===== src/rtl/l2_cache_control.sv =====
// l2_cache_control: control FSM for the 2-way set-associative L2 cache.
// Drives the tag/valid/dirty/LRU/data array strobes and sequences miss
// handling (optional dirty writeback, then line fetch) toward physical memory.
// The line data moves through the datapath; this block only selects the way
// and the data source.
//
// state     | meaning
// IDLE      | waiting for an upstream request; array read at the request index
// COMPARE   | tag compare on array outputs; hit completes, miss picks a victim
// WRITEBACK | dirty victim line being written to pmem
// FETCH     | requested line being read from pmem and loaded into the victim way
module l2_cache_control #(
  parameter int s_index  = 3,
  parameter int s_offset = 5
) (
  input  logic                       clk,
  input  logic                       rst,
  input  logic                       mem_read,
  input  logic                       mem_write,
  input  logic [31:0]                mem_address,
  output logic                       mem_resp,
  output logic                       arr_read,
  output logic [s_index-1:0]         arr_rindex,
  output logic [s_index-1:0]         arr_windex,
  input  logic [2*(32-s_index-s_offset)-1:0] tag_out,
  input  logic [1:0]                 valid_out,
  input  logic [1:0]                 dirty_out,
  input  logic                       lru_out,
  output logic [1:0]                 tag_load,
  output logic [32-s_index-s_offset-1:0] tag_in,
  output logic [1:0]                 valid_load,
  output logic                       valid_in,
  output logic [1:0]                 dirty_load,
  output logic                       dirty_in,
  output logic                       lru_load,
  output logic                       lru_in,
  output logic [1:0]                 data_load,
  output logic                       data_way,
  output logic                       data_src,
  output logic                       pmem_read,
  output logic                       pmem_write,
  output logic [31:0]                pmem_address,
  input  logic                       pmem_resp
);

  localparam int s_tag = 32 - s_index - s_offset;

  typedef enum logic [1:0] {
    IDLE      = 2'd0,
    COMPARE   = 2'd1,
    WRITEBACK = 2'd2,
    FETCH     = 2'd3
  } state_t;

  state_t state;

  // Only the line address (tag + index) of the request is kept; the offset
  // bits never matter to the controller.
  logic [31:s_offset] line_q;
  logic               write_q;
  logic               victim_q;

  logic [s_index-1:0] idx_q;
  logic [s_tag-1:0]   tag_q;
  logic [s_index-1:0] req_idx;
  logic [s_tag-1:0]   tag_way0;
  logic [s_tag-1:0]   tag_way1;
  logic [s_tag-1:0]   victim_tag;
  logic [1:0]         hit;
  logic               hit_way;
  logic               victim_c;
  logic               unused_offset;

  assign idx_q      = line_q[s_offset +: s_index];
  assign tag_q      = line_q[31 -: s_tag];
  assign req_idx    = mem_address[s_offset +: s_index];
  assign tag_way0   = tag_out[0 +: s_tag];
  assign tag_way1   = tag_out[s_tag +: s_tag];
  assign victim_tag = victim_q ? tag_way1 : tag_way0;

  assign hit[0]  = valid_out[0] & (tag_way0 == tag_q);
  assign hit[1]  = valid_out[1] & (tag_way1 == tag_q);
  // A legal array never holds the same tag twice in a set; way 0 wins if it does.
  assign hit_way = ~hit[0];

  // Fill an invalid way before evicting anything; otherwise follow LRU.
  assign victim_c = !valid_out[0] ? 1'b0 :
                    !valid_out[1] ? 1'b1 : lru_out;

  assign unused_offset = ^mem_address[s_offset-1:0];

  // State register plus the latched request line, op and victim way.
  always_ff @(posedge clk or negedge rst) begin
    if (!rst) begin
      state    <= IDLE;
      line_q   <= '0;
      write_q  <= 1'b0;
      victim_q <= 1'b0;
    end else begin
      case (state)
        IDLE: begin
          if (mem_read | mem_write) begin
            line_q  <= mem_address[31:s_offset];
            write_q <= mem_write;
            state   <= COMPARE;
          end
        end
        COMPARE: begin
          if (|hit) begin
            state <= IDLE;
          end else begin
            victim_q <= victim_c;
            if (valid_out[victim_c] & dirty_out[victim_c])
              state <= WRITEBACK;
            else
              state <= FETCH;
          end
        end
        WRITEBACK: begin
          if (pmem_resp)
            state <= FETCH;
        end
        FETCH: begin
          if (pmem_resp)
            state <= COMPARE;
        end
        default: state <= IDLE;
      endcase
    end
  end

  // Array strobes and memory requests; everything held at 0 while in reset so
  // an in-flight pmem request drops the moment rst falls.
  always_comb begin
    mem_resp     = 1'b0;
    arr_read     = 1'b0;
    arr_rindex   = '0;
    arr_windex   = '0;
    tag_load     = 2'b00;
    tag_in       = '0;
    valid_load   = 2'b00;
    valid_in     = 1'b0;
    dirty_load   = 2'b00;
    dirty_in     = 1'b0;
    lru_load     = 1'b0;
    lru_in       = 1'b0;
    data_load    = 2'b00;
    data_way     = 1'b0;
    data_src     = 1'b0;
    pmem_read    = 1'b0;
    pmem_write   = 1'b0;
    pmem_address = '0;
    if (rst) begin
      case (state)
        IDLE: begin
          arr_read   = 1'b1;
          arr_rindex = req_idx;
        end
        COMPARE: begin
          arr_rindex = idx_q;
          arr_windex = idx_q;
          if (|hit) begin
            data_way = hit_way;
            lru_load = 1'b1;
            lru_in   = ~hit_way;
            mem_resp = 1'b1;
            if (write_q) begin
              data_load[hit_way]  = 1'b1;
              data_src            = 1'b0;
              dirty_load[hit_way] = 1'b1;
              dirty_in            = 1'b1;
            end
          end
        end
        WRITEBACK: begin
          arr_rindex   = idx_q;
          arr_windex   = idx_q;
          pmem_write   = 1'b1;
          pmem_address = {victim_tag, idx_q, {s_offset{1'b0}}};
          data_way     = victim_q;
        end
        FETCH: begin
          arr_rindex   = idx_q;
          arr_windex   = idx_q;
          pmem_read    = 1'b1;
          pmem_address = {tag_q, idx_q, {s_offset{1'b0}}};
          data_way     = victim_q;
          if (pmem_resp) begin
            // Refill the victim way and re-read the set in the same cycle so
            // COMPARE sees the new line through array forwarding.
            data_load[victim_q]  = 1'b1;
            data_src             = 1'b1;
            tag_load[victim_q]   = 1'b1;
            tag_in               = tag_q;
            valid_load[victim_q] = 1'b1;
            valid_in             = 1'b1;
            dirty_load[victim_q] = 1'b1;
            dirty_in             = 1'b0;
            arr_read             = 1'b1;
          end
        end
        default: ;
      endcase
    end
  end

endmodule


===== config.mk =====
export PLATFORM = asap7
export DESIGN_NAME = l2_cache_control
export DESIGN_NICKNAME = d
export VERILOG_FILES = /design/src/rtl/l2_cache_control.sv
export SDC_FILE = /design/constraint.sdc
export NUM_CORES = 1
export LEC_CHECK = 0
export BUFFER_PORTS_ARGS = -buffer_cell BUFx2_ASAP7_75t_R
export CORE_ASPECT_RATIO = 0.8
export CORE_MARGIN = 1.5
export CORE_UTILIZATION = 39
export CORNER = BC
export CTS_CLUSTER_DIAMETER = 30
export DETAILED_ROUTE_END_ITERATION = 6
export HOLD_SLACK_MARGIN = 8.0
export PLACE_DENSITY = 0.74
export SYNTH_ARGS = -nofsm -noshare
export SYNTH_HDL_FRONTEND = slang
export SYNTH_SLANG_ARGS = --single-unit

===== constraint.sdc =====
# times in ps, capacitances in fF
create_clock -name clk -period 350 [get_ports clk]
set_clock_uncertainty 20 [all_clocks]
set_input_delay 35 -clock clk [delete_from_list [all_inputs] [get_ports clk]]
set_output_delay 35 -clock clk [all_outputs]
set_load 1 [all_outputs]

## Word-level counts from Yosys, hierarchy flattened

Index checks and enable logic that the tools add are counted.

| cells by class | value |
|---|---|
| eq/ne operators | 8 |
| multiplexer cells | 55 |
| bitwise operators | 6 |
| reduce and logical (&&, ||, !) cells | 9 |
| order comparisons | 5 |

Operators with widths:

| cell | number |
|---|---|
| 24-bit two-way mux | 4 |
| 32-bit one-hot mux with 2 select lines | 1 |
| 24-bit equality test | 2 |
| 32-bit two-way mux | 1 |
| 1-bit two-way mux | 29 |
| 2-bit two-way mux | 10 |
| 3-bit two-way mux | 3 |
| 2-bit one-hot mux with 4 select lines | 1 |
| 1-bit by 2-bit < comparator with 1-bit output, second input constant | 3 |
| 2-bit inequality test, second input constant | 3 |
| 3-bit one-hot mux with 2 select lines | 1 |
| 2-bit equality test, second input constant | 2 |
| 1-bit one-hot mux with 2 select lines | 2 |
| 2-bit one-hot mux with 2 select lines | 1 |
| 2-bit AND reduction | 2 |
| 2-bit OR reduction | 2 |
| 1-bit bitwise AND | 3 |
| 3-bit AND reduction | 1 |
| 3-bit OR reduction | 1 |
| 1-bit demux with 1-bit select | 2 |
| 2-bit by 1-bit equality test with 1-bit output, second input constant | 1 |
| 1-bit >= comparator, second input constant | 2 |
| 1-bit logical AND | 2 |
| 2-bit zero test | 1 |
| other kinds (2) | 3 |

| word-level totals | value |
|---|---|
| logic and storage cells | 87 |
| flip-flop bits (word level) | 31 |
| output and inout bits | 80 |

## Depth between registers and ports, before layout

Gate-level depths: netlist (run 1).

| logic depth | value |
|---|---|
| depth in word-level cells | 11 |
| mapped depth | 8 |
| depth with buffers taken out | 6 |

## Worst setup path before layout (run 1)

No wires, ideal clock.

| timing | value |
|---|---|
| kind | register -> output |
| start | reg line_q[17] in the netlist's numbering |
| end | out mem_resp |
| data required time | 295.0 ps |
| slack | 78.9 ps |
| buffers on the path | 1 |
| arrival time | 216.1 ps |
| cell stages (with the launch flop) | 8 |
| path through | DFFASRHQNx1 > XNOR2x2 > OR4x1 > OR5x1 > OR4x2 > NAND2x2 > AND3x2 > BUFx2 |

| between the ends | value |
|---|---|
| word-level cells in the longest chain between the ends | 6 |
| elaborated cells between the ends (all ways) | 8 |
| those cells by class | eq/ne (2); mux (3); bitwise (2); reduce/logical (1) |

Ends and longest elaborated chain:

| item | RTL line | RTL |
|---|---|---|
| start, declared | 59 | `logic [31:s_offset] line_q;` |
| start signal, assigned | 103 | `line_q <= mem_address[31:s_offset];` |
| 24-bit equality test (on tied branches) | 81, 82 |  |
| 1-bit bitwise AND (on tied branches) | 81, 82 |  |
| 2-bit OR reduction * | 162 | `if (\|hit) begin` |
| 1-bit two-way mux * (3 in series) | - |  |
| end, declared | 21 | `output logic mem_resp,` |

Mark *: on every way between the ends. The rest lies on a longest branch, timed or not.

## Worst setup path after layout (run 1)

| timing | value |
|---|---|
| start | reg line_q[18] in the netlist's numbering |
| end | out lru_load |

| between the ends | value |
|---|---|
| word-level cells in the longest chain between the ends | 6 |
| elaborated cells between the ends (all ways) | 8 |
| those cells by class | eq/ne (2); mux (3); bitwise (2); reduce/logical (1) |

Ends and longest elaborated chain:

| item | RTL line | RTL |
|---|---|---|
| 24-bit equality test (on tied branches) | 81, 82 |  |
| 1-bit bitwise AND (on tied branches) | 81, 82 |  |
| 2-bit OR reduction * | 162 |  |
| 1-bit two-way mux * | 162 |  |
| 1-bit two-way mux * | 154 | `case (state)` |
| 1-bit two-way mux * | 153 | `if (rst) begin` |
| end, declared | 35 | `output logic lru_load,` |

Marks and branches as above.

==> out/results.ini, run 1 <==
[outcome]
outcome=completed

[synth]
synthCells=409
netlist_area_um2=48.3
ys_warn_count=1
yosysUniqueCellTypes=37
ys_ff_latch=31
syn_avg_cell_area_um2=0.118
yosysSeqAreaShare_pct=24.3
ys.flop_type=DFFASRHQNx1
async_flop_share_pct=100

[sta]
tns_ps=0
fin_crit_sh_pct=95.4
fmax_mhz=2990
fin_ws_ps=16.0
hold_viol=0
slew_headroom_pct=57.4
fin_hold_ws_ps=9.14
fin_crit_ps=334
worstMarginPinSlew_ps=136
setup_violations=0
rsz0062_at_grt=false
slew_viol_final=0

[clock_network]
cts_tree=done
cts_buffers=5
insertion_delay_ps=41
ctsHtreeMaxLevel=2
cts_setup_buffers=0
clock_sinks=31
cts_buffer_depth=2
root_buffer=BUFx4
clkSlewWorstSetupHoldPaths_ps=16

[layout]
final_cell_mix=BUFx2, NOR2x1, AO21x1
area_growth_pct=34.7
nNetsFinal=713
final_util_pct=53.9
n_antenna_cell=0
fillers=648
drive_gt1_share_pct=55.0
layout_commonest_cell=BUFx2

[worst_hold_path]
min_path_type=in -> reg

[setup_path]
reg2reg_slack_ps=93
cp.depth=7
regToRegEndpoint=victim_q
r2r-start=line_q[18]
crit_fanout=6
critPathLaunch=line_q[18]
crit_buf_inv=1
start_kind=flop
reg2reg_depth=6
critPathKind=reg -> out
crit_path_end_kind=primary output
cp-endpoint=lru_load
slowest_stage=DFFASRHQNx1
cp.required_ps=295
critPathTopFamily=simple AND/OR/NAND/NOR gates
cp_cell_sequence=AND2x2 -> OR4x1 -> OR4x1 -> OR4x2 -> NAND2x2 -> AND3x2 -> BUFx2
max_stage_delay_ps=64
cp.arrival_ps=279
worst_path_most_repeated_cell=OR4x1

[grt]
grtUsageTotal_pct=9.23
grt_max_degree=48
grt_first_pass_wirelength_um=2320
first_global_vias=4392
gr-total-overflow=0

[route]
first_pass_iters=4
postRouteAntennaNets=0
num_vias=4533
drtIter0Drc=117
vias_per_cell=6.51
drcViolationCount=0
post_drt_wl_per_cell_um=2.22
totalWireLength_um=1550

[floorplan]
ioPinCount=170
die_h_um=13.0
core_area_um2=121
rows=36
die_x_um=15.4
initial_core_util_pct=40.0
die-area_um2=200

[placed_design]
port_buffers=159
dp_slack_ps=62.1
place.gp.congestion=0.583
hpwl_um=1240

[pwr]
power.leakage_nw=38.1
powerDensity_mw_per_mm2=16100
total_power_mw=1.05
ir_drop_v=0.00327

[run]
max_cap_viol_count=0

==> power by group <==
part / leakage (nW) / total [mW] / internal [mW] / switching [mW]
sequential: 3.77 / 0.367 / 0.226 / 0.141
clock: 0.728 / 0.110 / 0.0633 / 0.0469
combinational: 33.6 / 0.571 / 0.357 / 0.214
==> logic make-up after synthesis <==
family	count (synthesis)	synth area share, %
compound gates	104	22.4
xor+xnor	31	10.4
buf+inv	72	10.9
flops	31	24.3
other cells	2	0.181
simple gates	169	31.8
==> area by class of cell <==
cell class                      instances  area (um2)  area share, %
Multi-Input combinational cell        304        31.2           48.0
Sequential cell                        31        11.8           18.1
Inverter                               16       0.700           1.08
Tap cell                               72        2.10           3.23
Timing Repair Buffer                  229        16.8           25.8
Clock buffer                            8       0.933           1.43
Tie cell                               36        1.57           2.42
==> repair_timing <==
action | 4_1_cts | 5_1_grt
hold buffers | 65 | 0
hold endpoints to repair | 34 | 0
gates resized for setup | 0 | 0
==> tightest hold or removal path, cell delays in order <==
cell	delay, ps
BUFx2	10
BUFx2	12
BUFx2	12
AO21x1	14
==> metal layers <==
layer  GRT usage (%)  vias to the layer above  share of wire (%)  wire length, um
M1                 -                     1732                  -                -
M2              20.2                     2351                 38              586
M3              16.9                      361                 41              633
M4              4.69                       89                 14              218
M5              3.56                        0                7.0              109
M6                 0                        0                  0                0
M7                 0                        -                  0                0
==> state kept, by name, summed over array words and instances (netlist names) <==
register  cells
victim_q      1
state         2
write_q       1
line_q       27
==> worst min path at each step <==
| stage | from | slack [ps] | cells past startpoint | to |
|---|---|---|---|---|
| finish | mem_address[26] | 9 | 4 | line_q[26] |
| global route | mem_address[9] | 8 | 4 | line_q[9] |
| CTS | mem_address[24] | 8 | 4 | line_q[24] |
| detailed placement | rst | 20 | 1 | state[1] |
| global placement | rst | 20 | 1 | state[1] |
| floorplan | rst | -2 | 0 | line_q[10] |
==> Yosys cell counts (3+ instances only) <==
master	number	share of area [%]
AND2x2	37	6.7
NOR2x1	65	12
NAND2x1	35	6.3
AND3x1	9	1.6
OA21x2	6	1.3
XNOR2x2	9	3.0
DFFASRHQNx1	31	24
BUFx6f	5	1.5
AO21x1	57	10
BUFx3	3	0.54
OA211x2	29	7.0
XNOR2x1	5	1.8
OR4x1	6	1.3
AO22x1	4	1.1
BUFx2	46	6.9
XOR2x2	17	5.6
AND4x1	4	0.84
INVx1	16	1.4
==> metrics by stage <==
step / cell area, um2 / std cells
global route: 65.1 / 696
CTS: 65.1 / 696
floorplan: 49.8 / 443
global placement: 59.4 / 623
detailed placement: 59.4 / 623
finish: 65.1 / 696
Note: power is estimated with default switching activity, not from simulation.
==> run 2, diff against run 1 <==
CELL_PAD_IN_SITES_DETAIL_PLACEMENT = 1   (was default)
CELL_PAD_IN_SITES_GLOBAL_PLACEMENT = 2   (was default)
CORE_UTILIZATION = 29   (was 39)
PLACE_DENSITY = 0.89   (was 0.74)
==> run 2 against run 1 <==
Sequential power hardly changed. Design area is 2.1% higher. Clock power hardly changed. Die area is 27% higher. Fmax is 0.53% lower. Via count is 2.4% higher. Global-route usage is 1.0 points lower. Count of clock-buffer cells in the layout is 1 lower. Setup slack worse by 1.8 ps. Combinational power is 4.2% higher. First-iteration DRC count is 38% lower. Critical path depth stayed put. Critical path type unchanged. Largest cell class unchanged.
==> out/results.ini, run 2 (synthesized netlist as in run 1, its figures left out) <==
[pwr]
ir_drop_v=0.00411  ; was 0.00327 V
total_power_mw=1.07  ; was 1.05 mW
power.leakage_nw=38.8  ; was 38.1 nW
powerDensity_mw_per_mm2=16200  ; was 16100 mW/mm2

[route]
wirelength_m2_um=662  ; was 586 um
route.m4.wl_um=208  ; was 218 um
dr_wl_m3_um=754  ; was 633 um
num_vias=4640  ; was 4533
postRouteAntennaNets=0  ; unchanged
totalWireLength_um=1760  ; was 1550 um
drtIter0Drc=73  ; was 117
vias_per_cell=6.43  ; was 6.51
first_pass_iters=4  ; unchanged
drcViolationCount=0  ; unchanged
topRoutingLayerUsed=M5  ; unchanged
post_drt_wl_per_cell_um=2.43  ; was 2.22 um

[clock_network]
cts_tree=done  ; unchanged
clkSlewWorstSetupHoldPaths_ps=16  ; about the same
cts_resized=0  ; unchanged
cts_buffer_depth=2  ; unchanged
root_buffer=BUFx4  ; unchanged
clock_sinks=31  ; unchanged
insertion_delay_ps=42  ; was 41 ps
ctsHtreeMaxLevel=2  ; unchanged
cts_buffers=5  ; unchanged

[worst_hold_path]
hold_depth=4  ; unchanged
min_path_type=in -> reg  ; unchanged
worstHoldStart=pmem_resp  ; was mem_address[26]

[sta]
fmax_mhz=2980  ; was 2990 MHz
slew_headroom_pct=57.0  ; was 57.4%
setup_violations=0  ; unchanged
fin_crit_ps=336  ; was 334 ps
worstMarginPinSlew_ps=138  ; was 136 ps
tns_ps=0  ; unchanged
hold_viol=0  ; unchanged
slew_viol_final=0  ; unchanged
fin_hold_ws_ps=8.93  ; was 9.14 ps
fin_crit_sh_pct=95.9  ; was 95.4%
rsz0062_at_grt=false  ; unchanged

[placed_design]
placed_cells=635  ; was 623
hpwl_um=1370  ; was 1240 um
dpl_cell_area_um2=59.8  ; was 59.4 um2
place.gp.congestion=0.567  ; was 0.583
port_buffers=159  ; unchanged

[floorplan]
rows=42  ; was 36
die_x_um=17.4  ; was 15.4 um
ioPinCount=170  ; unchanged
die-area_um2=254  ; was 200 um2
initial_core_util_pct=29.6  ; was 40.0%
core_area_um2=164  ; was 121 um2
die_h_um=14.5  ; was 13.0 um

[grt]
grtUsageTotal_pct=8.21  ; was 9.23%
grt_max_degree=48  ; unchanged
gr-total-overflow=0  ; unchanged
grt_first_pass_wirelength_um=2580  ; was 2320 um
first_global_vias=4675  ; was 4392

[setup_path]
max_stage_delay_ps=63  ; was 64 ps
reg2reg_depth=6  ; unchanged
slowest_stage=DFFASRHQNx1  ; unchanged
crit_fanout=6  ; unchanged
cp.required_ps=295  ; about the same
r2r-start=state[0]  ; was line_q[18]
crit_path_end_kind=primary output  ; unchanged
regToRegEndpoint=line_q[22]  ; was victim_q
worst_path_most_repeated_cell=OR4x1  ; unchanged
reg2reg_slack_ps=92  ; was 93 ps
critPathLaunch=line_q[12]  ; was line_q[18]
cp-endpoint=mem_resp  ; was lru_load
cp_cell_sequence=AND2x2 -> OR4x1 -> OR4x1 -> OR4x2 -> NAND2x2 -> AND3x2 -> BUFx2  ; unchanged
critPathKind=reg -> out  ; unchanged
cp.arrival_ps=281  ; was 279 ps
start_kind=flop  ; unchanged

[layout]
final_cell_area_um2=66.4  ; was 65.1 um2
nNetsFinal=727  ; was 713
largestRegisters=line_q x27, state x2  ; unchanged
regMostFlops=line_q  ; unchanged
final_cell_mix=BUFx2, NOR2x1, AO21x1  ; unchanged
fillers=1133  ; was 648
n_antenna_cell=0  ; unchanged
drive_gt1_share_pct=56.0  ; was 55.0%
area_growth_pct=37.5  ; was 34.7%
fin_cells=722  ; was 696
layout_commonest_cell=BUFx2  ; unchanged
largest_register_ffs=27  ; unchanged

[outcome]
outcome=completed  ; unchanged

[run]
max_cap_viol_count=0  ; unchanged

## run 2: changes by cell type in the layout (fill, tap and decap cells not counted)
cell / change
INVx4: +1
BUFx2: +14
BUFx12: +1
BUFx8: -2
## run 2: critical path, delay by kind of cell (launching register included)
family	cells	cell delay [ps]
buffers and inverters	1	14
flip-flops	1	63
AND/OR/NAND/NOR	6	158
## run 2: through the flow
step | util [%] | worst slack, ps
after floorplan | - | 78.9
after global placement | 36.6 | 61.8
after detailed placement | 36.6 | 61.1
after CTS | 40.4 | 13.1
after global routing | 40.6 | 4.32
final | 40.6 | 14.2
## run 2: how the worst min path moves through the flow
| stage | end | slack (ps) |
|---|---|---|
| after global placement | write_q | 26 |
| after floorplan | line_q[10] | -2 |
| after CTS | line_q[9] | 8 |
| after global routing | state[0] | 8 |
| final | state[0] | 9 |
| after detailed placement | write_q | 26 |
## run 2: layout make-up
cell class | instances | area (um2) | area share [%]
well taps | 84 | 2.45 | 3.69
clock inverters | 1 | 0.0875 | 0.132
repair buffers | 243 | 17.8 | 26.9
flip-flops and latches | 31 | 11.8 | 17.7
multi-input cells | 304 | 31.2 | 47.0
inverters | 16 | 0.700 | 1.05
clock buffers | 7 | 0.816 | 1.23
tie cells | 36 | 1.57 | 2.37
## run 2: what timing repair did
action                     CTS  global route
hold buffers                73             6
hold endpoints to repair    38             6
setup buffers                0             0
setup endpoints to repair    0             0
## run 2: power breakdown
part / internal, mW / switching (mW)
combinational: 0.373 / 0.222
sequential: 0.226 / 0.142
clock: 0.0587 / 0.0521
## run 2: routing by layer
| metal | track usage [%] | up-vias |
|---|---|---|
| M4 | 4.29 | 106 |
| M1 | - | 1759 |
| M2 | 17.5 | 2447 |
| M5 | 3.24 | 0 |
| M6 | 0 | 0 |
| M3 | 15.3 | 328 |
| M7 | 0 | - |
==> run 3, diff against run 2 <==
ABC_CLOCK_PERIOD_IN_PS = 350   (was default)
CORE_ASPECT_RATIO = default   (was 0.8)
SKIP_LAST_GASP = 1   (was default)
==> run 3 against run 2 <==
Critical path depth did not move. Global-route usage hardly changed. Die area is 0.19% lower. Combinational power decreased by 3.4%. Count of clock-buffer cells in the layout down 1. Clock power fell by 23%. Routed wire length decreased by 0.80%. Critical path type unchanged.
==> out/results.ini, run 3 (synthesized netlist as in run 1, its figures left out) <==
[route]
route.m4.wl_um=202  ; was 208 um
drcViolationCount=0  ; unchanged
num_vias=4614  ; was 4640
first_pass_iters=3  ; was 4
vias_per_cell=6.44  ; was 6.43
drtIter0Drc=103  ; was 73
totalWireLength_um=1740  ; was 1760 um
wirelength_m2_um=597  ; was 662 um
postRouteAntennaNets=0  ; unchanged
dr_wl_m3_um=812  ; was 754 um
post_drt_wl_per_cell_um=2.43  ; about the same

[clock_network]
cts_buffer_depth=2  ; unchanged
cts_buffers=5  ; unchanged
ctsHtreeMaxLevel=2  ; unchanged
clock_sinks=31  ; unchanged
cts_tree=done  ; unchanged
cts_setup_buffers=0  ; unchanged
insertion_delay_ps=41  ; was 42 ps
cts_resized=0  ; unchanged
root_buffer=BUFx4  ; unchanged
cts_hold_buf=64  ; was 73
clkSlewWorstSetupHoldPaths_ps=16  ; about the same

[grt]
grt_first_pass_wirelength_um=2540  ; was 2580 um
first_global_vias=4626  ; was 4675
grtUsageTotal_pct=8.20  ; was 8.21%
grt_max_degree=48  ; unchanged
gr-total-overflow=0  ; unchanged

[layout]
final_cell_area_um2=65.5  ; was 66.4 um2
largestRegisters=line_q x27, state x2  ; unchanged
regMostFlops=line_q  ; unchanged
area_growth_pct=35.4  ; was 37.5%
nNetsFinal=714  ; was 727
drive_gt1_share_pct=54.9  ; was 56.0%
n_antenna_cell=0  ; unchanged
layout_commonest_cell=BUFx2  ; unchanged
largest_register_ffs=27  ; unchanged
fin_cells=717  ; was 722
final_cell_mix=BUFx2, NOR2x1, AO21x1  ; unchanged

[placed_design]
port_buffers=159  ; unchanged
hpwl_um=1360  ; was 1370 um
placed_cells=645  ; was 635
dp_slack_ps=63.8  ; was 61.1 ps
place.gp.congestion=0.558  ; was 0.567
dpl_cell_area_um2=60.1  ; was 59.8 um2

[sta]
rsz0062_at_grt=false  ; unchanged
slew_viol_final=0  ; unchanged
fin_crit_sh_pct=95.7  ; was 95.9%
fin_ws_ps=15.0  ; was 14.2 ps
fin_hold_ws_ps=9.39  ; was 8.93 ps
worstMarginPinSlew_ps=146  ; was 138 ps
fmax_mhz=2990  ; was 2980 MHz
setup_violations=0  ; unchanged
slew_headroom_pct=54.4  ; was 57.0%
hold_viol=0  ; unchanged
tns_ps=0  ; unchanged
fin_crit_ps=335  ; was 336 ps

[floorplan]
initial_core_util_pct=29.6  ; about the same
die_x_um=15.9  ; was 17.4 um
core_area_um2=163  ; was 164 um2
die-area_um2=253  ; was 254 um2
die_h_um=15.9  ; was 14.5 um
ioPinCount=170  ; unchanged
rows=47  ; was 42

[run]
max_cap_viol_count=0  ; unchanged

[pwr]
powerDensity_mw_per_mm2=15600  ; was 16200 mW/mm2
ir_drop_v=0.00248  ; was 0.00411 V
power.leakage_nw=37.9  ; was 38.8 nW

[setup_path]
cp.required_ps=295  ; about the same
critPathKind=reg -> out  ; unchanged
cp.arrival_ps=280  ; was 281 ps
crit_path_end_kind=primary output  ; unchanged
regToRegEndpoint=line_q[22]  ; unchanged
reg2reg_slack_ps=93  ; was 92 ps
r2r-start=state[0]  ; unchanged
start_kind=flop  ; unchanged
crit_fanout=6  ; unchanged
reg2reg_depth=5  ; was 6

[worst_hold_path]
worstHoldStart=mem_address[12]  ; was pmem_resp
hold_depth=4  ; unchanged
min_path_type=in -> reg  ; unchanged
hold_end=line_q[12]  ; was state[0]

[outcome]
outcome=completed  ; unchanged

## run 3: changes by cell type in the layout (fill, tap and decap cells not counted), sizes merged
cell  before  now
BUF      250  236
INV       17   16
## run 3: report_power, final
group          leakage, nW  switching (mW)  internal [mW]
clock network        0.424          0.0471         0.0380
logic                 33.7           0.218          0.357
registers             3.77           0.138          0.226
total                 37.9           0.404          0.621
## run 3: final cells by class
cell class / instances / area, um2
Clock buffer: 6 / 0.583
Tap cell: 94 / 2.74
Timing Repair Buffer: 230 / 16.9
Fill cell: 1141 / 97.6
Tie cell: 36 / 1.57
Sequential cell: 31 / 11.8
Multi-Input combinational cell: 304 / 31.2
Inverter: 16 / 0.700
## run 3: worst max-delay path by stage
stage,from,endpoint,slack [ps]
6_report,line_q[12],lru_load,15
3_3_place_gp,line_q[29],lru_load,65
4_1_cts,line_q[12],lru_load,16
5_1_grt,state[0],dirty_load[1],6
2_1_floorplan,line_q[17],mem_resp,79
3_5_place_dp,line_q[29],lru_load,64
## run 3: metrics by stage
step | power, mW | util (%)
floorplan | 0.856 | -
global placement | 0.917 | 36.8
detailed placement | 0.924 | 36.8
CTS | 1.03 | 40.1
global route | 1.06 | 40.1
finish | 1.02 | 40.1
## run 3: critical path, stage by stage (launching register included)
cell	delay [ps]
DFFASRHQNx1	62
AND2x2	26
OR4x1	26
OR4x1	27
OR4x2	39
NAND2x2	17
AND3x2	23
BUFx2	15
## run 3: layer usage
metal / share of wire, % / vias up / track usage, %
M5: 7.4 / 2 / 3.42
M7: 0 / - / 0
M2: 34 / 2468 / 16.3
M6: 0 / 0 / 0
M4: 12 / 100 / 3.58
M3: 47 / 313 / 16.7
M1: - / 1731 / -
